The PDK used here is IHP SG13G2 with a modified .lib file: the timing, capacitance and power values were changed, while the .lef, .gds and wire RC files are unchanged. All results below are for the modified .lib, and differ from what the original PDK gives.

$ cat src/rtl/act_buf_reader.sv
// Strided read engine for activation-buffer port B: issues single-cycle reads
// under a credit limit and streams the returned words out through a small FIFO.
module act_buf_reader #(
    parameter int DATA_WIDTH = 128,
    parameter int ADDR_WIDTH = 14,
    parameter int LEN_WIDTH  = 16,
    parameter int FIFO_DEPTH = 4
) (
    input  logic                  clk,
    input  logic                  rst_n,
    input  logic                  start_i,
    input  logic                  abort_i,
    input  logic [ADDR_WIDTH-1:0] cfg_base_i,
    input  logic [LEN_WIDTH-1:0]  cfg_count_i,
    input  logic [ADDR_WIDTH-1:0] cfg_stride_i,
    output logic                  busy_o,
    output logic                  done_o,
    output logic                  b_en_o,
    output logic [ADDR_WIDTH-1:0] b_addr_o,
    input  logic [DATA_WIDTH-1:0] b_rdata_i,
    output logic                  m_valid_o,
    output logic [DATA_WIDTH-1:0] m_data_o,
    output logic                  m_last_o,
    input  logic                  m_ready_i
);

    localparam int PTR_W = $clog2(FIFO_DEPTH);
    localparam int CNT_W = PTR_W + 1;

    typedef enum logic [1:0] {
        IDLE,
        RUN,
        DRAIN
    } state_e;

    state_e                state_q, state_d;
    logic [LEN_WIDTH-1:0]  count_q, count_d;
    logic [LEN_WIDTH-1:0]  issued_q, issued_d;
    logic [ADDR_WIDTH-1:0] stride_q, stride_d;
    logic [ADDR_WIDTH-1:0] addr_q, addr_d;
    logic                  inflight_q, inflight_d;
    logic                  inflightLast_q, inflightLast_d;
    logic                  done_q, done_d;

    logic [DATA_WIDTH-1:0] fifoData_q [FIFO_DEPTH];
    logic [FIFO_DEPTH-1:0] fifoLast_q;
    logic [PTR_W-1:0]      wrPtr_q, rdPtr_q;
    logic [CNT_W-1:0]      fifoCount_q;

    logic push;
    logic pop;
    logic creditOk;
    logic issue;
    logic issueLast;

    // The returning word is pushed one cycle after its read; a same-cycle pop
    // is deliberately not credited so the FIFO can never be pushed while full.
    assign push      = inflight_q;
    assign pop       = m_valid_o & m_ready_i;
    assign creditOk  = (fifoCount_q + CNT_W'(inflight_q)) < CNT_W'(FIFO_DEPTH);
    assign issue     = (state_q == RUN) && (issued_q < count_q) && creditOk;
    assign issueLast = (issued_q == count_q - LEN_WIDTH'(1));

    assign busy_o    = (state_q != IDLE);
    assign done_o    = done_q;
    assign b_en_o    = issue;
    assign b_addr_o  = addr_q;
    assign m_valid_o = (fifoCount_q != '0);
    assign m_data_o  = fifoData_q[rdPtr_q];
    assign m_last_o  = fifoLast_q[rdPtr_q];

    always_comb begin
        state_d        = state_q;
        count_d        = count_q;
        stride_d       = stride_q;
        addr_d         = addr_q;
        issued_d       = issued_q;
        inflight_d     = 1'b0;
        inflightLast_d = 1'b0;
        done_d         = 1'b0;

        // A read issued in the abort cycle is dropped by leaving inflight clear.
        if (abort_i) begin
            state_d = IDLE;
        end else begin
            case (state_q)
                IDLE: begin
                    if (start_i) begin
                        count_d  = cfg_count_i;
                        stride_d = cfg_stride_i;
                        addr_d   = cfg_base_i;
                        issued_d = '0;
                        if (cfg_count_i == '0) begin
                            done_d = 1'b1;
                        end else begin
                            state_d = RUN;
                        end
                    end
                end
                RUN: begin
                    if (issue) begin
                        addr_d         = addr_q + stride_q;
                        issued_d       = issued_q + LEN_WIDTH'(1);
                        inflight_d     = 1'b1;
                        inflightLast_d = issueLast;
                        if (issueLast) begin
                            state_d = DRAIN;
                        end
                    end
                end
                DRAIN: begin
                    if (!inflight_q && ((fifoCount_q == '0) ||
                                        ((fifoCount_q == CNT_W'(1)) && pop))) begin
                        state_d = IDLE;
                        done_d  = 1'b1;
                    end
                end
                default: state_d = IDLE;
            endcase
        end
    end

    always_ff @(posedge clk or negedge rst_n) begin
        if (!rst_n) begin
            state_q        <= IDLE;
            count_q        <= '0;
            stride_q       <= '0;
            addr_q         <= '0;
            issued_q       <= '0;
            inflight_q     <= 1'b0;
            inflightLast_q <= 1'b0;
            done_q         <= 1'b0;
        end else begin
            state_q        <= state_d;
            count_q        <= count_d;
            stride_q       <= stride_d;
            addr_q         <= addr_d;
            issued_q       <= issued_d;
            inflight_q     <= inflight_d;
            inflightLast_q <= inflightLast_d;
            done_q         <= done_d;
        end
    end

    // Output FIFO; the storage is reset so the stream reads as zero after reset.
    always_ff @(posedge clk or negedge rst_n) begin
        if (!rst_n) begin
            for (int i = 0; i < FIFO_DEPTH; i++) begin
                fifoData_q[i] <= '0;
            end
            fifoLast_q  <= '0;
            wrPtr_q     <= '0;
            rdPtr_q     <= '0;
            fifoCount_q <= '0;
        end else if (abort_i) begin
            wrPtr_q     <= '0;
            rdPtr_q     <= '0;
            fifoCount_q <= '0;
        end else begin
            if (push) begin
                fifoData_q[wrPtr_q] <= b_rdata_i;
                fifoLast_q[wrPtr_q] <= inflightLast_q;
                wrPtr_q             <= wrPtr_q + PTR_W'(1);
            end
            if (pop) begin
                rdPtr_q <= rdPtr_q + PTR_W'(1);
            end
            if (push && !pop) begin
                fifoCount_q <= fifoCount_q + CNT_W'(1);
            end else if (pop && !push) begin
                fifoCount_q <= fifoCount_q - CNT_W'(1);
            end
        end
    end

    always_ff @(posedge clk) begin
        if (rst_n && !abort_i && push) begin
            assert (fifoCount_q != CNT_W'(FIFO_DEPTH));
        end
    end

endmodule
$ cat config.mk
export PLATFORM = ihp-sg13g2
export DESIGN_NAME = act_buf_reader
export DESIGN_NICKNAME = d
export VERILOG_FILES = /design/src/rtl/act_buf_reader.sv
export SDC_FILE = /design/constraint.sdc
export NUM_CORES = 1
export LEC_CHECK = 0
export BUFFER_PORTS_ARGS = -buffer_cell sg13g2_buf_2
export CAP_MARGIN = 20
export CORE_ASPECT_RATIO = 1.4
export CORE_UTILIZATION = 50
export CTS_CLUSTER_SIZE = 5
export DETAILED_ROUTE_END_ITERATION = 10
export LIB_FILES = /design/modified/sg13g2_stdcell_typ_1p20V_25C.lib
export PLACE_DENSITY = 0.72
export SLEW_MARGIN = 10
export SYNTH_ARGS = -nofsm -noshare
export SYNTH_HDL_FRONTEND = slang
export SYNTH_SLANG_ARGS = --single-unit
export TNS_END_PERCENT = 50
$ cat constraint.sdc
create_clock -name clk -period 1.61 [get_ports clk]
set_input_delay 0.0805 -clock clk [delete_from_list [all_inputs] [get_ports clk]]
set_output_delay 0.0805 -clock clk [all_outputs]
set_load 0.01 [all_outputs]
$ cat ihp-sg13g2_excerpts/config.mk
# From ihp-sg13g2/config.mk (excerpt)
# A value set with ?= is a default, which the design's own settings replace.
export DONT_USE_CELLS += \
sg13g2_lgcp_1 \
sg13g2_sighold \
sg13g2_slgcp_1 \
sg13g2_dfrbp_2
export IO_PLACER_V ?= Metal2
export IO_PLACER_H ?= Metal3
export MIN_ROUTING_LAYER    ?= Metal2
export MAX_ROUTING_LAYER    ?= Metal5
$ cat ihp-sg13g2_excerpts/tech.lef
# From ihp-sg13g2/lef/sg13g2_tech.lef (excerpt)
LAYER Metal1
  TYPE ROUTING ;
  DIRECTION HORIZONTAL ;
  PITCH 0.42 ;
  WIDTH 0.16 ;
END Metal1
LAYER Metal2
  TYPE ROUTING ;
  DIRECTION VERTICAL ;
  PITCH 0.48 ;
  WIDTH 0.20 ;
END Metal2
LAYER Metal3
  TYPE ROUTING ;
  DIRECTION HORIZONTAL ;
  PITCH 0.42 ;
  WIDTH 0.20 ;
END Metal3
LAYER Metal4
  TYPE ROUTING ;
  DIRECTION VERTICAL ;
  PITCH 0.48 ;
  WIDTH 0.20 ;
END Metal4
LAYER Metal5
  TYPE ROUTING ;
  DIRECTION HORIZONTAL ;
  PITCH 0.42 ;
  WIDTH 0.20 ;
END Metal5
# From ihp-sg13g2/lef/sg13g2_stdcell.lef (excerpt)
SITE CoreSite
  CLASS CORE ;
  SIZE 0.48 BY 3.78 ;
END CoreSite
$ cat ihp-sg13g2_excerpts/setRC.tcl
# From ihp-sg13g2/setRC.tcl (excerpt)
# kohm/um and pF/um, for estimates until the routed wires are extracted.
set_layer_rc -layer Metal2 -resistance 2.53519E-03 -capacitance 1.69121E-04
set_layer_rc -layer Metal3 -resistance 1.54329E-03 -capacitance 1.82832E-04
set_layer_rc -layer Metal4 -resistance 6.31424E-04 -capacitance 1.66454E-04
set_layer_rc -layer Metal5 -resistance 6.84051E-04 -capacitance 8.57431E-05
set_wire_rc -signal -resistance 2.07259E-03 -capacitance 1.73072E-04
set_wire_rc -clock -resistance 2.48603E-03 -capacitance 1.44812E-04
$ cat ihp-sg13g2_excerpts/modified/cells.lib
/* Modified .lib (not the original IHP SG13G2 values) */
/* An excerpt, not the whole library; the values are the modified ones that the flow read. Cells:
   for some kinds of gate, the type with the most total area after synthesis (run 1). Some cells of
   the worst setup path after synthesis (run 1) are included. Some of that path's arcs have their
   delay table, with only the index points near the path's slews and loads. Of an arc's conditions,
   only those that set its delay on the path are kept. The other tables are samples, cut to their
   first index points. Everything else is left out. */
/* /design/modified/sg13g2_stdcell_typ_1p20V_25C.lib (modified) */
library (sg13g2_stdcell_typ_1p20V_25C) {
  delay_model : table_lookup;
  capacitive_load_unit (1,pf);
  leakage_power_unit : "1pW";
  time_unit : "1ns";
  voltage_unit : "1V";
  nom_voltage : 1.2;
  power_lut_template (POWER_7x7ds1) {
    variable_1 : input_transition_time;
    variable_2 : total_output_net_capacitance;
  }
  lu_table_template (TIMING_DELAY_7x7ds1) {
    variable_1 : input_net_transition;
    variable_2 : total_output_net_capacitance;
  }
  power_lut_template (passive_POWER_7x1ds1) {
    variable_1 : input_transition_time;
  }
  cell (sg13g2_a21oi_1) {
    area : 9.072;
    cell_leakage_power : 91.5816;
    pin (Y) {
      direction : "output";
      function : "!((A1*A2)+B1)";
    }
    pin (A1) {
      direction : "input";
      capacitance : 0.00355643;
    }
    pin (A2) {
      direction : "input";
      capacitance : 0.0035984;
    }
    pin (B1) {
      direction : "input";
      capacitance : 0.00339638;
    }
  }
  cell (sg13g2_a21oi_2) {
    area : 14.5152;
    pin (Y) {
      direction : "output";
      function : "!((A1*A2)+B1)";
      timing () {
        related_pin : "A2";
        timing_sense : negative_unate;
        timing_type : combinational;
        cell_fall (TIMING_DELAY_7x7ds1) {
          index_1 ("0.0966, 0.174, 0.3294");
          index_2 ("0.001, 0.0468");
          values ( \
            "0.0556474, 0.142003", \
            "0.0701756, 0.16814", \
            "0.0901449, 0.211305" \
          );
        }
      }
    }
    pin (A1) {
      direction : "input";
      capacitance : 0.00685939;
    }
    pin (A2) {
      direction : "input";
      capacitance : 0.00717473;
    }
    pin (B1) {
      direction : "input";
      capacitance : 0.00665533;
    }
  }
  cell (sg13g2_and2_1) {
    area : 9.072;
    cell_leakage_power : 121.097;
    pin (X) {
      direction : "output";
      function : "(A*B)";
    }
    pin (A) {
      direction : "input";
      capacitance : 0.00254256;
    }
    pin (B) {
      direction : "input";
      capacitance : 0.00253612;
    }
  }
  cell (sg13g2_and4_1) {
    area : 14.5152;
    pin (X) {
      direction : "output";
      function : "(A*B*C*D)";
      timing () {
        related_pin : "D";
        timing_sense : positive_unate;
        timing_type : combinational;
        cell_rise (TIMING_DELAY_7x7ds1) {
          index_1 ("0.0966, 0.174");
          index_2 ("0.001, 0.0234");
          values ( \
            "0.157562, 0.235797", \
            "0.176858, 0.256077" \
          );
        }
      }
    }
    pin (A) {
      direction : "input";
      capacitance : 0.00236977;
    }
    pin (B) {
      direction : "input";
      capacitance : 0.00249579;
    }
    pin (C) {
      direction : "input";
      capacitance : 0.00249119;
    }
    pin (D) {
      direction : "input";
      capacitance : 0.00249915;
    }
  }
  cell (sg13g2_buf_1) {
    area : 7.2576;
    cell_leakage_power : 45.23;
    pin (X) {
      direction : "output";
      function : "A";
      internal_power () {
        related_pin : "A";
        rise_power (POWER_7x7ds1) {
          index_1 ("0.0186, 0.0966, 0.174");
          index_2 ("0.001, 0.0234");
          values ( \
            "0.00708588, 0.00759428", \
            "0.00674938, 0.0071661", \
            "0.00679649, 0.00710219" \
          );
        }
      }
    }
    pin (A) {
      direction : "input";
      capacitance : 0.00339508;
    }
  }
  cell (sg13g2_buf_16) {
    area : 45.36;
    pin (X) {
      direction : "output";
      function : "A";
      timing () {
        related_pin : "A";
        timing_sense : positive_unate;
        timing_type : combinational;
        cell_rise (TIMING_DELAY_7x7ds1) {
          index_1 ("0.0186, 0.0966, 0.174");
          index_2 ("0.001, 0.3744");
          values ( \
            "0.0391787, 0.0909594", \
            "0.065527, 0.118143", \
            "0.0826182, 0.136646" \
          );
        }
      }
    }
    pin (A) {
      direction : "input";
      capacitance : 0.0255748;
    }
  }
  cell (sg13g2_dfrbpq_1) {
    area : 48.9888;
    cell_leakage_power : 296.099;
    pin (Q) {
      direction : "output";
      function : "IQ";
      timing () {
        related_pin : "CLK";
        timing_sense : non_unate;
        timing_type : rising_edge;
        cell_rise (TIMING_DELAY_7x7ds1) {
          index_1 ("0.0186, 0.0966, 0.174");
          index_2 ("0.0234, 0.039");
          values ( \
            "0.130718, 0.156274", \
            "0.153224, 0.178849", \
            "0.168297, 0.193916" \
          );
        }
      }
    }
    pin (CLK) {
      direction : "input";
      capacitance : 0.00387755;
      internal_power () {
        rise_power (passive_POWER_7x1ds1) {
          index_1 ("0.0186, 0.0966");
          values ( \
            "0.0125934, 0.012153" \
          );
        }
      }
    }
    pin (D) {
      direction : "input";
      capacitance : 0.00198747;
    }
    pin (RESET_B) {
      direction : "input";
      capacitance : 0.00712132;
    }
    ff (IQ,IQN) {
      clear : "RESET_B'";
      clocked_on : "CLK";
      next_state : "D";
    }
  }
  cell (sg13g2_inv_1) {
    area : 5.4432;
    cell_leakage_power : 33.3917;
    pin (Y) {
      direction : "output";
      function : "!(A)";
      timing () {
        related_pin : "A";
        timing_sense : negative_unate;
        timing_type : combinational;
        cell_rise (TIMING_DELAY_7x7ds1) {
          index_1 ("0.0186, 0.0966, 0.174");
          index_2 ("0.001, 0.0234");
          values ( \
            "0.0154235, 0.0636727", \
            "0.0298751, 0.0955342", \
            "0.0370945, 0.120773" \
          );
        }
      }
    }
    pin (A) {
      direction : "input";
      capacitance : 0.0042725;
    }
  }
  cell (sg13g2_mux2_1) {
    area : 18.144;
    cell_leakage_power : 130.56;
    pin (X) {
      direction : "output";
      function : "(!S*A0)+(S*A1)";
      timing () {
        related_pin : "A0";
        timing_sense : positive_unate;
        timing_type : combinational;
        cell_rise (TIMING_DELAY_7x7ds1) {
          index_1 ("0.0186, 0.0966");
          index_2 ("0.001, 0.0234");
          values ( \
            "0.0575442, 0.108982", \
            "0.0834113, 0.135091" \
          );
        }
      }
      internal_power () {
        related_pin : "S";
        rise_power (POWER_7x7ds1) {
          index_1 ("0.0186, 0.0966, 0.174");
          index_2 ("0.001, 0.0234, 0.039");
          values ( \
            "0.0121629, 0.0126729, 0.0127097", \
            "0.0120405, 0.0125246, 0.0126029", \
            "0.0119987, 0.0123879, 0.0124705" \
          );
        }
      }
    }
    pin (A0) {
      direction : "input";
      capacitance : 0.00408741;
    }
    pin (A1) {
      direction : "input";
      capacitance : 0.00424038;
    }
    pin (S) {
      direction : "input";
      capacitance : 0.00742396;
    }
  }
  cell (sg13g2_nand2_1) {
    area : 7.2576;
    cell_leakage_power : 49.5598;
    pin (Y) {
      direction : "output";
      function : "!(A*B)";
    }
    pin (A) {
      direction : "input";
      capacitance : 0.00334768;
    }
    pin (B) {
      direction : "input";
      capacitance : 0.00345462;
    }
  }
  cell (sg13g2_nand3_1) {
    area : 9.072;
    pin (Y) {
      direction : "output";
      function : "!(A*B*C)";
      timing () {
        related_pin : "C";
        timing_sense : negative_unate;
        timing_type : combinational;
        cell_fall (TIMING_DELAY_7x7ds1) {
          index_1 ("0.0186, 0.0966");
          index_2 ("0.001, 0.0234");
          values ( \
            "0.0485784, 0.163636", \
            "0.070459, 0.190199" \
          );
        }
      }
    }
    pin (A) {
      direction : "input";
      capacitance : 0.00334053;
    }
    pin (B) {
      direction : "input";
      capacitance : 0.00349101;
    }
    pin (C) {
      direction : "input";
      capacitance : 0.00345584;
    }
  }
  cell (sg13g2_nor2_1) {
    area : 7.2576;
    cell_leakage_power : 47.2664;
    pin (Y) {
      direction : "output";
      function : "!(A+B)";
    }
    pin (A) {
      direction : "input";
      capacitance : 0.00310149;
    }
    pin (B) {
      direction : "input";
      capacitance : 0.00297744;
    }
  }
  cell (sg13g2_nor2_2) {
    area : 10.8864;
    pin (Y) {
      direction : "output";
      function : "!(A+B)";
      timing () {
        related_pin : "B";
        timing_sense : negative_unate;
        timing_type : combinational;
        cell_rise (TIMING_DELAY_7x7ds1) {
          index_1 ("0.0966, 0.174, 0.3294");
          index_2 ("0.001, 0.0234, 0.039");
          values ( \
            "0.0500374, 0.129245, 0.174527", \
            "0.0602816, 0.156765, 0.206052", \
            "0.0744886, 0.198847, 0.258686" \
          );
        }
      }
    }
    pin (A) {
      direction : "input";
      capacitance : 0.00591939;
    }
    pin (B) {
      direction : "input";
      capacitance : 0.00571641;
    }
  }
  cell (sg13g2_o21ai_1) {
    area : 9.072;
    cell_leakage_power : 68.3856;
    pin (Y) {
      direction : "output";
      function : "!((A1+A2)*B1)";
      timing () {
        related_pin : "B1";
        timing_sense : negative_unate;
        timing_type : combinational;
        when : "(!A1 * A2)";
        cell_fall (TIMING_DELAY_7x7ds1) {
          index_1 ("0.0186, 0.0966");
          index_2 ("0.001, 0.0234");
          values ( \
            "0.0210674, 0.0865405", \
            "0.0354099, 0.113784" \
          );
        }
      }
    }
    pin (A1) {
      direction : "input";
      capacitance : 0.00431558;
    }
    pin (A2) {
      direction : "input";
      capacitance : 0.00427597;
    }
    pin (B1) {
      direction : "input";
      capacitance : 0.00410833;
    }
  }
  cell (sg13g2_or2_1) {
    area : 9.072;
    cell_leakage_power : 47.1069;
    pin (X) {
      direction : "output";
      function : "(A+B)";
      timing () {
        related_pin : "A";
        timing_sense : positive_unate;
        timing_type : combinational;
        cell_rise (TIMING_DELAY_7x7ds1) {
          index_1 ("0.0186, 0.0966, 0.174");
          index_2 ("0.001, 0.0234, 0.039");
          values ( \
            "0.0343837, 0.074628, 0.101122", \
            "0.0570535, 0.0976171, 0.124144", \
            "0.0716732, 0.112767, 0.139268" \
          );
        }
      }
    }
    pin (A) {
      direction : "input";
      capacitance : 0.00320937;
    }
    pin (B) {
      direction : "input";
      capacitance : 0.00298626;
    }
  }
  cell (sg13g2_xnor2_1) {
    area : 14.5152;
    cell_leakage_power : 122.703;
    pin (Y) {
      direction : "output";
      function : "!(A^B)";
      timing () {
        related_pin : "A";
        timing_sense : non_unate;
        timing_type : combinational;
        cell_rise (TIMING_DELAY_7x7ds1) {
          index_1 ("0.0186, 0.0966");
          index_2 ("0.001, 0.0234, 0.039");
          values ( \
            "0.0440608, 0.150996, 0.223841", \
            "0.0663696, 0.177052, 0.250192" \
          );
        }
      }
    }
    pin (A) {
      direction : "input";
      capacitance : 0.0081516;
    }
    pin (B) {
      direction : "input";
      capacitance : 0.00737805;
    }
  }
}
(results with the modified .lib)
### After elaboration in Yosys (flattened, before gate mapping)

Index checks and enable logic that the tools add are counted.

* bits in registers: 588
* bits of input ports: 177

* $add $sub $neg: 8
* $lt $le $gt $ge: 8
* eq/ne operators: 11
* muxes and demuxes: 42
* bitwise logic cells: 4
* reductions and logical operators: 24

Operator list (count)
* $bwmux 512: 1
* $mux 128: 3
* $bmux 128 s2: 1
* $demux 128 s2: 1
* $mux 16: 2
* $pmux 16 s2: 1
* $mux 14: 2
* $pmux 14 s2: 1
* $mux 2: 10
* $add 16x1->16 const B: 1
* $eq 16x16->1: 1
* $logic_not 16->1: 1
* $lt 16x16->1: 1
* $sub 16x1->16 const B: 1
* $ne 3x3->1 const B: 5
* $add 14x14->14: 1
* $mux 1: 12
* $mux 3: 3
* $logic_and 1x1->1: 8
* $reduce_bool 2->1: 4
* $ge 3x3->1 const B: 2
* $lt 2x3->1 const B: 2
* $not 2->3: 2
* $pmux 2 s3: 1
* other kinds (26): 30

### Longest topological paths before layout

Gate-level depths: netlist (run 1).

* word-level depth: 8
* mapped depth: 14
* depth with buffers taken out: 10

### Worst setup path after synthesis (run 1)

OpenSTA, ideal clock, no wires.

* path kind: register -> register
* start: reg issued_q[0]
* end: reg issued_q[15]
* arrival: 1.248 ns
* data required time: 1.538 ns
* slack: 0.291 ns
* stages on the path, launching flop included: 12
* clock period less this slack: 1.319 ns
* cells stage by stage: dfrbpq_1 -> buf_16 -> and4_2 -> buf_8 -> nand3_1 -> nor2_2 -> and4_1 -> nand4_1 -> nor2_2 -> a21oi_2 -> o21ai_1 -> o21ai_1

* longest elaborated chain between the ends: 5
* elaborated cells between the ends (all ways): 8
* those cells by class: add/sub: 1; order compare: 1; eq/ne: 1; mux: 2; reduce/logical: 3

Ends and longest elaborated chain
* start: declaration: RTL line 38 `logic [LEN_WIDTH-1:0] issued_q, issued_d;`
* start signal: assignment: RTL line 138 `issued_q <= issued_d;`
* $lt 16x16->1: RTL line 61 `assign issue = (state_q == RUN) && (issued_q < count_q) && creditOk;`
* $logic_and 1x1->1 (2 in series): RTL line 61
* $ne 2x2->1 (no source line)
* $reduce_and 4->1 (no source line)

Parallel ways exist; a longest one is shown, timed or not. The select of a mux whose other input is x is not followed.
A chain may end at the register's enable or synchronous reset.

### Worst setup path in the final report (run 1)

* start: reg count_q[3]
* end: reg state_q[1]

* longest elaborated chain between the ends: 5
* elaborated cells between the ends (all ways): 8
* those cells by class: add/sub: 1; order compare: 1; eq/ne: 3; reduce/logical: 3

Ends and longest elaborated chain
* start: declaration: RTL line 37 `logic [LEN_WIDTH-1:0] count_q, count_d;`
* start signal: assignment: RTL line 135 `count_q <= count_d;`
* branches (longest 4 deep; another with $sub 16x1->16)
* $reduce_and 5->1 (no source line) *
* end signal: assignment: RTL line 134 `state_q <= state_d;`
* end: declaration: RTL line 36 `state_e state_q, state_d;`

Every way passes the cells marked *.

### Cells and area after synthesis (run 1), for the excerpt's cell types

Instances and area
* dfrbpq_1: count 588, total area 28805.4 sq um
* mux2_1: count 540, total area 9797.8 sq um
* buf_1: count 130, total area 943.5 sq um
* o21ai_1: count 82, total area 743.9 sq um
* xnor2_1: count 21, total area 304.8 sq um
* nor2_1: count 41, total area 297.6 sq um
* nand2_1: count 35, total area 254.0 sq um
* a21oi_1: count 25, total area 226.8 sq um
* inv_1: count 36, total area 196.0 sq um
* nand3_1: count 20, total area 181.4 sq um
* and2_1: count 10, total area 90.7 sq um
* or2_1: count 10, total area 90.7 sq um
* buf_16: count 1, total area 45.4 sq um
* and4_1: count 3, total area 43.5 sq um
* nor2_2: count 2, total area 21.8 sq um
* a21oi_2: count 1, total area 14.5 sq um
* types not in the excerpt (19): count 307, total area 6924.8 sq um
* all cells: count 1852, total area 48982.6 sq um

### Cell delays on the worst setup path before layout (run 1)

OpenSTA, ideal clock, no wires.

* path kind: register -> register
* clock arrival at the launching flip-flop: 0.0000 ns

Arcs
* dfrbpq_1: arc CLK->Q, transitions rise->rise, input transition 0.0000 ns, load 0.0286 pF, arc delay 0.1339 ns
* buf_16: arc A->X, transitions rise->rise, input transition 0.0732 ns, load 0.0349 pF, arc delay 0.0624 ns
* and4_2: arc B->X, transitions rise->rise, input transition 0.0176 ns, load 0.0131 pF, arc delay 0.1708 ns
* buf_8: arc A->X, transitions rise->rise, input transition 0.0579 ns, load 0.0175 pF, arc delay 0.0570 ns
* nand3_1: arc C->Y, transitions rise->fall, input transition 0.0169 ns, load 0.0116 pF, arc delay 0.1028 ns
* nor2_2: arc B->Y, transitions fall->rise, input transition 0.1021 ns, load 0.0190 pF, arc delay 0.1154 ns
* and4_1: arc D->X, transitions rise->rise, input transition 0.1021 ns, load 0.0067 pF, arc delay 0.1788 ns
* nand4_1: arc D->Y, transitions rise->fall, input transition 0.0503 ns, load 0.0116 pF, arc delay 0.1519 ns
* nor2_2: arc B->Y, transitions fall->rise, input transition 0.1389 ns, load 0.0176 pF, arc delay 0.1212 ns
* a21oi_2: arc A2->Y, transitions rise->fall, input transition 0.1040 ns, load 0.0040 pF, arc delay 0.0628 ns
* o21ai_1: arc A2->Y, transitions fall->rise, input transition 0.0332 ns, load 0.0042 pF, arc delay 0.0600 ns
* o21ai_1: arc B1->Y, transitions rise->fall, input transition 0.0553 ns, load 0.0020 pF, arc delay 0.0310 ns

* arrival: 1.2479 ns
* data required time: 1.5384 ns
* slack: 0.2906 ns

(results with the modified .lib)
==> impl_metrics.py, run 1 <==
metrics = {
    "final_layout": {
        "postLayoutCellArea_mm2": 0.0641,
        "area_growth_pct": 30.9,
        "drive_gt1_share_pct": 21.1,
        "nFillCells": 3873,
        "final_util_pct": 66.2,
        "final_nets": 2854,
        "n_antenna_cell": 0,
    },
    "synth": {
        "synth.yosys.seq_area_share_pct": 58.8,
        "synth_cell_types": 35,
        "ys_seq_elements": 588,
        "syn-num-nets": 2029,
        "syn_area_per_cell_um2": 26.4,
        "syn_area_mm2": 0.0490,
        "yosys_warnings": 1,
        "syn_inst": 1852,
    },
    "drt": {
        "drc": 0,
        "drt_first_pass_iters": 5,
        "routed_wl_mm": 103,
        "wire_per_inst_um": 38.4,
        "drt_iter0_markers": 905,
        "viasPerCell": 6.86,
        "drtAntennaViolNets": 0,
        "vias": 18421,
    },
    "critical_path": {
        "ff2ff_setup_slack_ps": 130,
        "critPathMaxStageDelay_ps": 270,
        "critPathSlowestCell": "nor4_2",
        "cp-start-kind": "register",
        "crit_family": "simple AND/OR/NAND/NOR gates",
        "worstSetupPathType": "reg -> reg",
        "path_max_fanout": 6,
        "crit_path_start": "count_q[3]$_DFFE_PN0P_",
        "cp.arrival_ps": 1670,
        "path_cells": "nor4_2 -> xnor2_1 -> nand4_1 -> or3_1 -> nor4_1 -> nand3b_1 -> nor2b_1 -> nor3_1",
        "r2r_end": "state_q[1]$_DFFE_PN0P_",
        "cp.required_ps": 1810,
        "r2r-start": "count_q[3]$_DFFE_PN0P_",
        "endpoint_kind": "register",
        "cp.buffers_inverters": 0,
        "ff2ff_path_depth": 8,
    },
    "timing": {
        "worst_slew_pin_slew_ps": 438,
        "grt_setup_unrepaired": "false",
        "setup_ws_ps": 133,
        "fmax_ghz": 0.677,
        "finalCriticalPeriod_ps": 1480,
        "slew_headroom_pct": 82.5,
        "fin_crit_sh_pct": 91.7,
        "setup-violations-final": 0,
        "drv_fanout": 1,
        "hold_viol": 0,
        "fin_skew_ps": 38.4,
        "drv_slew": 0,
        "fin_tns_setup_ps": 0,
    },
    "outcome": {
        "violations": "max-fanout violations",
        "status": "finished with violations",
    },
    "clock_tree": {
        "cts_tree": "done",
        "path_clk_slew_ps": 20,
        "htreeDepth": 5,
        "clock_latency_ps": 310,
        "cts_sinks": 588,
        "cts_root_buffer": "buf_16",
        "cts_buffer_depth": 4,
        "cts_made_buffers": 167,
    },
    "placed_design": {
        "pre_cts_slack_ps": 143,
        "dpl-instance-area_mm2": 0.0532,
        "dp_hpwl_mm": 72.9,
        "io_buffers": 323,
        "place.gp.congestion": 0.581,
    },
    "floorplan": {
        "rows": 97,
        "core_mm2": 0.0968,
        "dieHeight_um": 405,
        "initial_utilization_pct": 50.6,
        "design.portCount": 324,
        "nWellTaps": 0,
        "die_area_mm2": 0.121,
        "die_w_um": 300,
    },
    "global_routing": {
        "grt_max_degree": 17,
        "grt_overflow": 0,
        "grt.total_usage_pct": 10.9,
        "grt_pass1_vias": 19987,
        "grt_pass1_wl_mm": 157,
        "antenna_found_initial": 0,
    },
    "power": {
        "switching_share_pct": 20.2,
        "clock_power_share_pct": 42.0,
        "p_switching_mw": 13.3,
        "p_comb_share_pct": 16.9,
        "internal-power_mw": 52.6,
        "cellLeakagePower_nw": 1830,
        "power.share.sequential_pct": 41.0,
        "ir_drop_mv": 17.5,
        "powerDensity_mw_per_mm2": 1030,
    },
    "worst_hold_path": {
        "hp-class": "in -> async",
    },
    "job": {
        "drv_cap": 0,
    },
}
## sequential cells by signal, summed over array words and instances, names as in the netlist
register,cells
fifoData_q,512
count_q,16
issued_q,16
b_addr_o,14
stride_q,14
fifoLast_q,4
fifoCount_q,3
rdPtr_q,2
state_q,2
wrPtr_q,2
done_o,1
inflightLast_q,1
inflight_q,1
## layer usage
layer / routed length [um] / vias to the layer above / GRT usage (%)
Metal1: - / 9118 / -
Metal2: 55300 / 9026 / 26.8
Metal3: 46400 / 273 / 17.7
Metal4: 1500 / 4 / 0.0346
Metal5: 32 / - / 0
## through the flow
| stage | power (mW) | hold slack [ps] | instances |
|---|---|---|---|
| CTS | 65.9 | 83.4 | 2683 |
| global placement | 37.7 | 195 | 2329 |
| floorplan | 34.1 | 138 | 1852 |
| global route | 67.4 | 38.9 | 2686 |
| finish | 65.9 | 159 | 2686 |
| detailed placement | 37.9 | 197 | 2330 |
## what timing repair did
item	in CTS	in global routing
resized for setup	0	2
hold buffers	175	0
hold endpoints to repair	560	0
setup buffers	0	3
setup endpoints to repair	0	10
## Yosys cell counts (all sizes together)
library cell / instances / share of area [%]
buf: 151 / 2.5
or2: 10 / 0.19
nand2: 35 / 0.52
xnor2: 21 / 0.62
and3: 7 / 0.18
nand2b: 23 / 0.43
or4: 2 / 0.059
nor3: 21 / 0.39
xor2: 8 / 0.24
mux2: 540 / 20
a21oi: 26 / 0.49
nand3: 20 / 0.37
nand3b: 10 / 0.26
o21ai: 82 / 1.5
nor4: 13 / 0.31
and4: 4 / 0.12
dfrbpq: 588 / 59
inv: 36 / 0.40
or3: 6 / 0.16
and2: 10 / 0.19
nand4: 6 / 0.13
nor2: 43 / 0.65
a22oi: 20 / 0.44
a221oi: 12 / 0.36
mux4: 129 / 10
a21o: 12 / 0.31
nor2b: 17 / 0.31
## cell families after synthesis
| kind of cell | Yosys count | synth area share, % |
|---|---|---|
| AOI/OAI and AO/OA | 152 | 3.12 |
| xor gates and xnor gates | 29 | 0.859 |
| buffers and inverters | 187 | 2.91 |
| DFF | 588 | 58.8 |
| muxes | 669 | 30.0 |
| and+or+nand+nor | 227 | 4.26 |
## worst max-delay path by stage
stage | end | slack (ps) | cells past startpoint
after CTS | state_q[1]$_DFFE_PN0P_ | 120 | 8
after global routing | m_data_o[11] | 5 | 4
after floorplan | issued_q[15]$_DFFE_PN0P_ | 290 | 11
final | state_q[1]$_DFFE_PN0P_ | 130 | 8
after detailed placement | state_q[1]$_DFFE_PN0P_ | 140 | 8
after global placement | state_q[1]$_DFFE_PN0P_ | 150 | 8
## worst register-to-register path: stages, from the launching register on
cell	delay (ps)
dfrbpq_1	140
nor4_2	270
xnor2_1	120
nand4_1	110
or3_1	100
nor4_1	240
nand3b_1	210
nor2b_1	120
nor3_1	90
## cell usage in the layout (no fill, tap or decap), types with 8 or more instances in the layout
cell type,instances
xnor2_1,21
nand3_1,20
buf_16,178
buf_2,366
a22oi_1,20
nand2_1,35
a221oi_1,12
nor4_1,12
nor2_1,41
dlygate4sd3_1,175
mux4_1,129
nor2b_1,16
buf_4,9
nor3_1,21
nand3b_1,10
dfrbpq_1,588
mux2_1,540
and2_1,10
o21ai_1,82
or2_1,10
buf_1,250
a21o_1,12
inv_1,36
a21oi_1,25
xor2_1,8
nand2b_1,23
## final cells by class
class,instances,area [um2],share of cell area (%)
Clock buffer,177,8030,12.5
Clock inverter,1,7.26,0.0113
Inverter,36,196,0.306
Multi-Input combinational cell,1077,18800,29.3
Sequential cell,588,28800,44.9
Timing Repair Buffer,807,8310,13.0
## power groups by stage
stage	registers (mW)	clock network [mW]	logic, mW
6_report	27.1	27.7	11.2
5_1_grt	27.2	28.4	11.7
4_1_cts	27.0	27.7	11.2
3_5_place_dp	27.1	0	10.7
3_3_place_gp	27.0	0	10.6
2_1_floorplan	26.7	0	7.41
No activity file was read; power rests on OpenSTA's default activity.
==> run 2: changes to the inputs <==
--- a/config.mk
+++ b/config.mk
@@ -9,9 +9,11 @@
 export CAP_MARGIN = 20
 export CORE_ASPECT_RATIO = 1.4
 export CORE_UTILIZATION = 50
+export CTS_BUF_LIST = sg13g2_buf_2 sg13g2_buf_4 sg13g2_buf_8
 export CTS_CLUSTER_SIZE = 5
 export DETAILED_ROUTE_END_ITERATION = 10
 export LIB_FILES = /design/modified/sg13g2_stdcell_typ_1p20V_25C.lib
+export MAX_ROUTING_LAYER = Metal4
 export PLACE_DENSITY = 0.72
 export SLEW_MARGIN = 10
 export SYNTH_ARGS = -nofsm -noshare
(results with the modified .lib)
==> run 2 against run 1 <==
  * The flow still finishes with violations (max-fanout violations)
  * First-iteration DRC count fell by 4.9%
  * Critical endpoint is now issued_q[3]$_DFFE_PN0P_
  * Largest power group is now registers
  * Non-clock buffer count fell by 1
  * Flip-flop and latch count did not move
  * Global-route usage up 3.6 points
  * Die area unchanged
  * Clock power down 43%
  * Highest routed layer is now Metal4
  * Final area fell by 6.0%
==> impl_metrics.py, run 2 (synthesis gave the netlist of run 1 again) <==
metrics = {
    "drt": {
        "drt_iter0_markers": 861,
        "drtAntennaViolNets": 0,
        "wire_per_inst_um": 37.2,
        "drc": 0,
        "dr_wl_metal3_mm": 46.0,
        "routed_wl_mm": 99.9,
        "wl_metal4_mm": 1.30,
        "vias": 18200,
        "wl_metal2_mm": 52.6,
        "drt_first_pass_iters": 5,
        "viasPerCell": 6.78,
    },
    "critical_path": {
        "cp-start-kind": "register",
        "critPathMostFrequentCell": "o21ai_1",
        "cp.buffers_inverters": 4,
        "path_max_fanout": 8,
        "worstSetupPathType": "reg -> reg",
        "endpoint_kind": "register",
        "cp.required_ps": 1850,
        "cp.arrival_ps": 1730,
        "crit_family": "compound AO/OA/AOI/OAI gates",
        "critPathMaxStageDelay_ps": 160,
        "critPathSlowestCell": "and4_1",
        "path_cells": "buf_1 -> nand3b_1 -> and2_1 -> o21ai_1 -> and4_1 -> o21ai_1 -> a21o_1 -> inv_1 -> nor2_1 -> buf_2 -> buf_1 -> a21oi_1 -> o21ai_1",
    },
    "timing": {
        "drv_fanout": 1,
        "fin_skew_ps": 8.14,
        "fmax_ghz": 0.672,
        "slew_headroom_pct": 83.2,
        "setup-violations-final": 0,
        "grt_setup_unrepaired": "false",
        "drv_slew": 0,
        "hold_viol": 0,
        "fin_tns_setup_ps": 0,
        "fin_crit_sh_pct": 92.4,
        "finalCriticalPeriod_ps": 1490,
        "worst_slew_pin_slew_ps": 421,
    },
    "power": {
        "cellLeakagePower_nw": 1950,
        "clock_power_share_pct": 29.3,
        "ir_drop_mv": 19.0,
        "p_switching_mw": 11.2,
        "power.share.sequential_pct": 50.1,
        "p_comb_share_pct": 20.6,
        "switching_share_pct": 20.7,
        "powerDensity_mw_per_mm2": 896,
        "internal-power_mw": 42.8,
    },
    "final_layout": {
        "area_growth_pct": 23.0,
        "final_nets": 2853,
        "final_cell_mix": "588 x dfrbpq_1, 540 x mux2_1, 365 x buf_2, 250 x buf_1, 183 x buf_8",
        "regArea_mm2": 0.0288,
        "top_register": "fifoData_q",
        "n_antenna_cell": 0,
        "nFillCells": 4269,
        "drive_gt1_share_pct": 21.0,
        "layout_commonest_cell": "dfrbpq_1",
        "reg_top3": "fifoData_q (512), count_q (16), issued_q (16)",
        "multi_input_area_mm2": 0.0188,
        "largest_reg_flops": 512,
        "stdcell_count": 2685,
    },
    "placed_design": {
        "place.gp.congestion": 0.728,
        "place_inst": 2330,
        "dp_hpwl_mm": 72.9,
        "io_buffers": 323,
    },
    "clock_tree": {
        "cts_buffer_depth": 4,
        "clock_latency_ps": 310,
        "cts_tree": "done",
        "cts_root_buffer": "buf_8",
        "htreeDepth": 5,
        "cts_made_buffers": 167,
        "cts_resized": 0,
        "cts_sinks": 588,
        "path_clk_slew_ps": 20,
    },
    "floorplan": {
        "dieHeight_um": 405,
        "rows": 97,
        "die_w_um": 300,
        "nWellTaps": 0,
        "design.portCount": 324,
        "initial_utilization_pct": 50.6,
        "core_mm2": 0.0968,
        "die_area_mm2": 0.121,
    },
    "job": {
        "drv_cap": 0,
    },
    "global_routing": {
        "grt_overflow": 0,
        "grt_pass1_vias": 20144,
        "grt.total_usage_pct": 14.5,
        "antenna_found_initial": 0,
        "grt_max_degree": 17,
        "grt_pass1_wl_mm": 152,
    },
    "outcome": {
        "status": "finished with violations",
        "violations": "max-fanout violations",
    },
    "worst_hold_path": {
        "hp-class": "in -> async",
    },
}
[run 2: area by class of cell]
type                       count  area share [%]
clock inverter                 1          0.0120
timing repair buffer         806            13.8
multi-input combinational   1077            31.1
sequential                   588            47.8
clock buffer                 177            6.93
inverter                      36           0.325
[run 2: layer usage]
| metal | global-route usage (%) | share of wire [%] | vias up |
|---|---|---|---|
| Metal3 | 17.5 | 46 | 243 |
| Metal4 | 0.0623 | 1.3 | 0 |
| Metal1 | - | - | 9102 |
| Metal2 | 25.3 | 53 | 8855 |
| Metal5 | - | 0 | - |
[run 2: timing repair]
| action | in CTS | in global routing |
|---|---|---|
| setup endpoints to repair | 0 | 2 |
| endpoints found under the hold margin | 561 | 0 |
| setup buffers | 0 | 2 |
| hold buffers | 175 | 0 |
[run 2: per-stage QoR]
| step | power, mW | hold WS [ps] | setup slack [ps] | utilization (%) | area [um2] |
|---|---|---|---|---|---|
| final | 53.9 | 131 | 123 | 62.2 | 60200 |
| after global routing | 55.4 | 112 | 9.74 | 62.2 | 60200 |
| after CTS | 54.0 | 110 | 107 | 62.2 | 60200 |
| after detailed placement | 37.9 | 197 | 143 | 54.9 | 53200 |
| after global placement | 37.7 | 195 | 154 | 54.9 | 53200 |
| after floorplan | 34.1 | 138 | 291 | - | 49000 |
[run 2: path summary, 6_finish.rpt]
path / from / end / slack, ps / depth (start not counted)
hold / removal: rst_n / issued_q[14]$_DFFE_PN0P_ / 130 / 2
setup reg to reg: count_q[0]$_DFFE_PN0P_ / issued_q[3]$_DFFE_PN0P_ / 120 / 13
max in group asynchronous: rst_n / fifoData_q[108]$_DFFE_PN0P_ / 1000 / 6
hold reg to reg: issued_q[15]$_DFFE_PN0P_ / issued_q[15]$_DFFE_PN0P_ / 200 / 2
min in group clk: cfg_stride_i[5] / stride_q[5]$_DFFE_PN0P_ / 160 / 3
setup / recovery: count_q[0]$_DFFE_PN0P_ / issued_q[3]$_DFFE_PN0P_ / 120 / 13
[run 2: power by group through the flow]
stage | clock, mW | combinational (mW) | sequential, mW
floorplan | 0 | 7.41 | 26.7
global placement | 0 | 10.6 | 27.0
detailed placement | 0 | 10.7 | 27.1
CTS | 15.9 | 11.1 | 27.0
global route | 16.5 | 11.7 | 27.2
finish | 15.8 | 11.1 | 27.0
==> run 3: changes to the inputs <==
--- a/config.mk
+++ b/config.mk
@@ -7,14 +7,17 @@
 export LEC_CHECK = 0
 export BUFFER_PORTS_ARGS = -buffer_cell sg13g2_buf_2
 export CAP_MARGIN = 20
+export CELL_PAD_IN_SITES_DETAIL_PLACEMENT = 1
+export CELL_PAD_IN_SITES_GLOBAL_PLACEMENT = 2
 export CORE_ASPECT_RATIO = 1.4
-export CORE_UTILIZATION = 50
+export CORE_UTILIZATION = 45
 export CTS_BUF_LIST = sg13g2_buf_2 sg13g2_buf_4 sg13g2_buf_8
 export CTS_CLUSTER_SIZE = 5
 export DETAILED_ROUTE_END_ITERATION = 10
+export GPL_ROUTABILITY_DRIVEN = 0
 export LIB_FILES = /design/modified/sg13g2_stdcell_typ_1p20V_25C.lib
 export MAX_ROUTING_LAYER = Metal4
-export PLACE_DENSITY = 0.72
+export PLACE_DENSITY_LB_ADDON = 0.1
 export SLEW_MARGIN = 10
 export SYNTH_ARGS = -nofsm -noshare
 export SYNTH_HDL_FRONTEND = slang
(results with the modified .lib)
==> run 3 against run 2 <==
  * The run still ends with max-fanout violations unresolved
  * Hold slack worse by 42 ps
  * Non-clock buffer count is 8 lower
  * Count of clock-buffer cells in the layout unchanged
  * Setup slack better by 33 ps
  * Sequential share of layout area barely moved
  * Die area increased by 10%
  * Register-to-register slack improved by 30 ps
  * Sequential power hardly changed
  * Clock power about the same
  * Combinational power is essentially flat
  * Critical path type unchanged
  * Largest cell class unchanged
  * Largest power group unchanged
  * Highest routed layer unchanged
==> impl_metrics.py, run 3 (synthesis gave the netlist of run 1 again) <==
metrics = {
    "final_layout": {
        "reg_top3": "fifoData_q (512), count_q (16), issued_q (16)",
        "top_register": "fifoData_q",
        "final_nets": 2845,
        "area_growth_pct": 22.9,
        "final_cell_mix": "588 x dfrbpq_1, 540 x mux2_1, 377 x buf_2, 232 x buf_1, 182 x buf_8",
        "drive_gt1_share_pct": 21.5,
        "stdcell_count": 2677,
        "largest_reg_flops": 512,
        "n_antenna_cell": 0,
        "layout_commonest_cell": "dfrbpq_1",
        "nFillCells": 5951,
    },
    "critical_path": {
        "critPathSlowestCell": "nor2b_1",
        "path_max_fanout": 8,
        "cp.required_ps": 1840,
        "cp-start-kind": "register",
        "cp.arrival_ps": 1680,
        "critPathMaxStageDelay_ps": 200,
        "path_cells": "nor2b_1 -> nor2_1 -> nor3_1 -> nand4_1 -> or3_1 -> nor4_2 -> nand3b_1 -> nor2b_1 -> nor3_1",
        "worstSetupPathType": "reg -> reg",
        "cp.buffers_inverters": 0,
        "endpoint_kind": "register",
        "crit_family": "simple AND/OR/NAND/NOR gates",
    },
    "global_routing": {
        "grt_max_degree": 17,
        "grt_pass1_vias": 20600,
        "antenna_found_initial": 0,
        "grt.total_usage_pct": 14.0,
        "grt_pass1_wl_mm": 160,
        "grt_overflow": 0,
    },
    "clock_tree": {
        "cts_tree": "done",
        "cts_setup_buffers": 0,
        "path_clk_slew_ps": 20,
        "clock_latency_ps": 320,
        "cts_root_buffer": "buf_8",
        "htreeDepth": 5,
        "cts_made_buffers": 167,
        "cts_sinks": 588,
        "cts_buffer_depth": 4,
    },
    "worst_hold_path": {
        "hp-class": "in -> async",
    },
    "outcome": {
        "status": "finished with violations",
        "violations": "max-fanout violations",
    },
    "timing": {
        "finalCriticalPeriod_ps": 1450,
        "drv_fanout": 1,
        "fin_crit_sh_pct": 90.3,
        "slew_headroom_pct": 79.6,
        "drv_slew": 0,
        "fin_skew_ps": 11.7,
        "grt_setup_unrepaired": "false",
        "hold_viol": 0,
        "fin_tns_setup_ps": 0,
        "worst_slew_pin_slew_ps": 511,
        "setup-violations-final": 0,
        "fmax_ghz": 0.688,
        "hold-worst-slack_ps": 88.5,
    },
    "floorplan": {
        "core_mm2": 0.107,
        "dieHeight_um": 425,
        "die_w_um": 314,
        "design.portCount": 324,
        "die_area_mm2": 0.134,
        "rows": 102,
        "initial_utilization_pct": 45.6,
        "nWellTaps": 0,
    },
    "drt": {
        "drt_first_pass_iters": 4,
        "vias": 17879,
        "drc": 0,
        "viasPerCell": 6.68,
        "wire_per_inst_um": 39.3,
        "routed_wl_mm": 105,
        "drt_iter0_markers": 697,
        "drtAntennaViolNets": 0,
    },
    "power": {
        "cellLeakagePower_nw": 2270,
        "powerDensity_mw_per_mm2": 898,
        "ir_drop_mv": 12.7,
    },
    "placed_design": {
        "dp_hpwl_mm": 78.1,
        "io_buffers": 323,
        "place_inst": 2324,
    },
    "job": {
        "drv_cap": 0,
    },
}
-- run 3: cell type report --
class                   instances  area (um2)  area share [%]
clock inverters                 1        7.26          0.0121
inverters                      36         196           0.326
clock buffers                 177        4170            6.94
flip-flops and latches        588       28800            47.9
multi-input cells            1077       18800            31.2
repair buffers                798        8240            13.7
-- run 3: per-stage QoR --
stage	power [mW]	utilization, %	instance area [um2]	setup WS, ps
3_5_place_dp	38.0	49.5	53100	94.8
4_1_cts	54.3	56.1	60200	66.8
5_1_grt	55.7	56.1	60200	11.8
3_3_place_gp	37.9	49.5	53100	196
2_1_floorplan	34.1	-	49000	291
6_report	54.0	56.1	60200	156
-- run 3: report_power, final --
group          total [mW]  switching [mW]  internal (mW)
Combinational        11.1            4.26           6.87
Sequential           27.0            1.16           25.8
Clock                15.9            5.83           10.1
Total                54.0            11.3           42.8
-- run 3: worst paths after layout --
path                                                to  slack [ps]  depth (start not counted)                         from
max                             state_q[1]$_DFFE_PN0P_         160                          9      issued_q[8]$_DFFE_PN0P_
min                        fifoData_q[416]$_DFFE_PN0P_          90                          2                        rst_n
max reg2reg                     state_q[1]$_DFFE_PN0P_         160                          9      issued_q[8]$_DFFE_PN0P_
min reg2reg                fifoData_q[300]$_DFFE_PN0P_         200                          1  fifoData_q[300]$_DFFE_PN0P_
max in group asynchronous  fifoData_q[129]$_DFFE_PN0P_         990                          5                        rst_n
min in group clk               stride_q[1]$_DFFE_PN0P_         150                          3              cfg_stride_i[1]
-- run 3: routing by layer --
layer | routed length, um | track usage, % | up-vias
Metal2 | 56000 | 24.2 | 8707
Metal1 | - | - | 9096
Metal3 | 48900 | 16.9 | 76
Metal5 | 0 | - | -
Metal4 | 392 | 0 | 0
-- run 3: what timing repair did --
item                                    CTS  global route
gates resized for setup                   0             1
hold endpoints to repair                560             0
hold buffers                            175             0
endpoints found under the setup margin    0             2
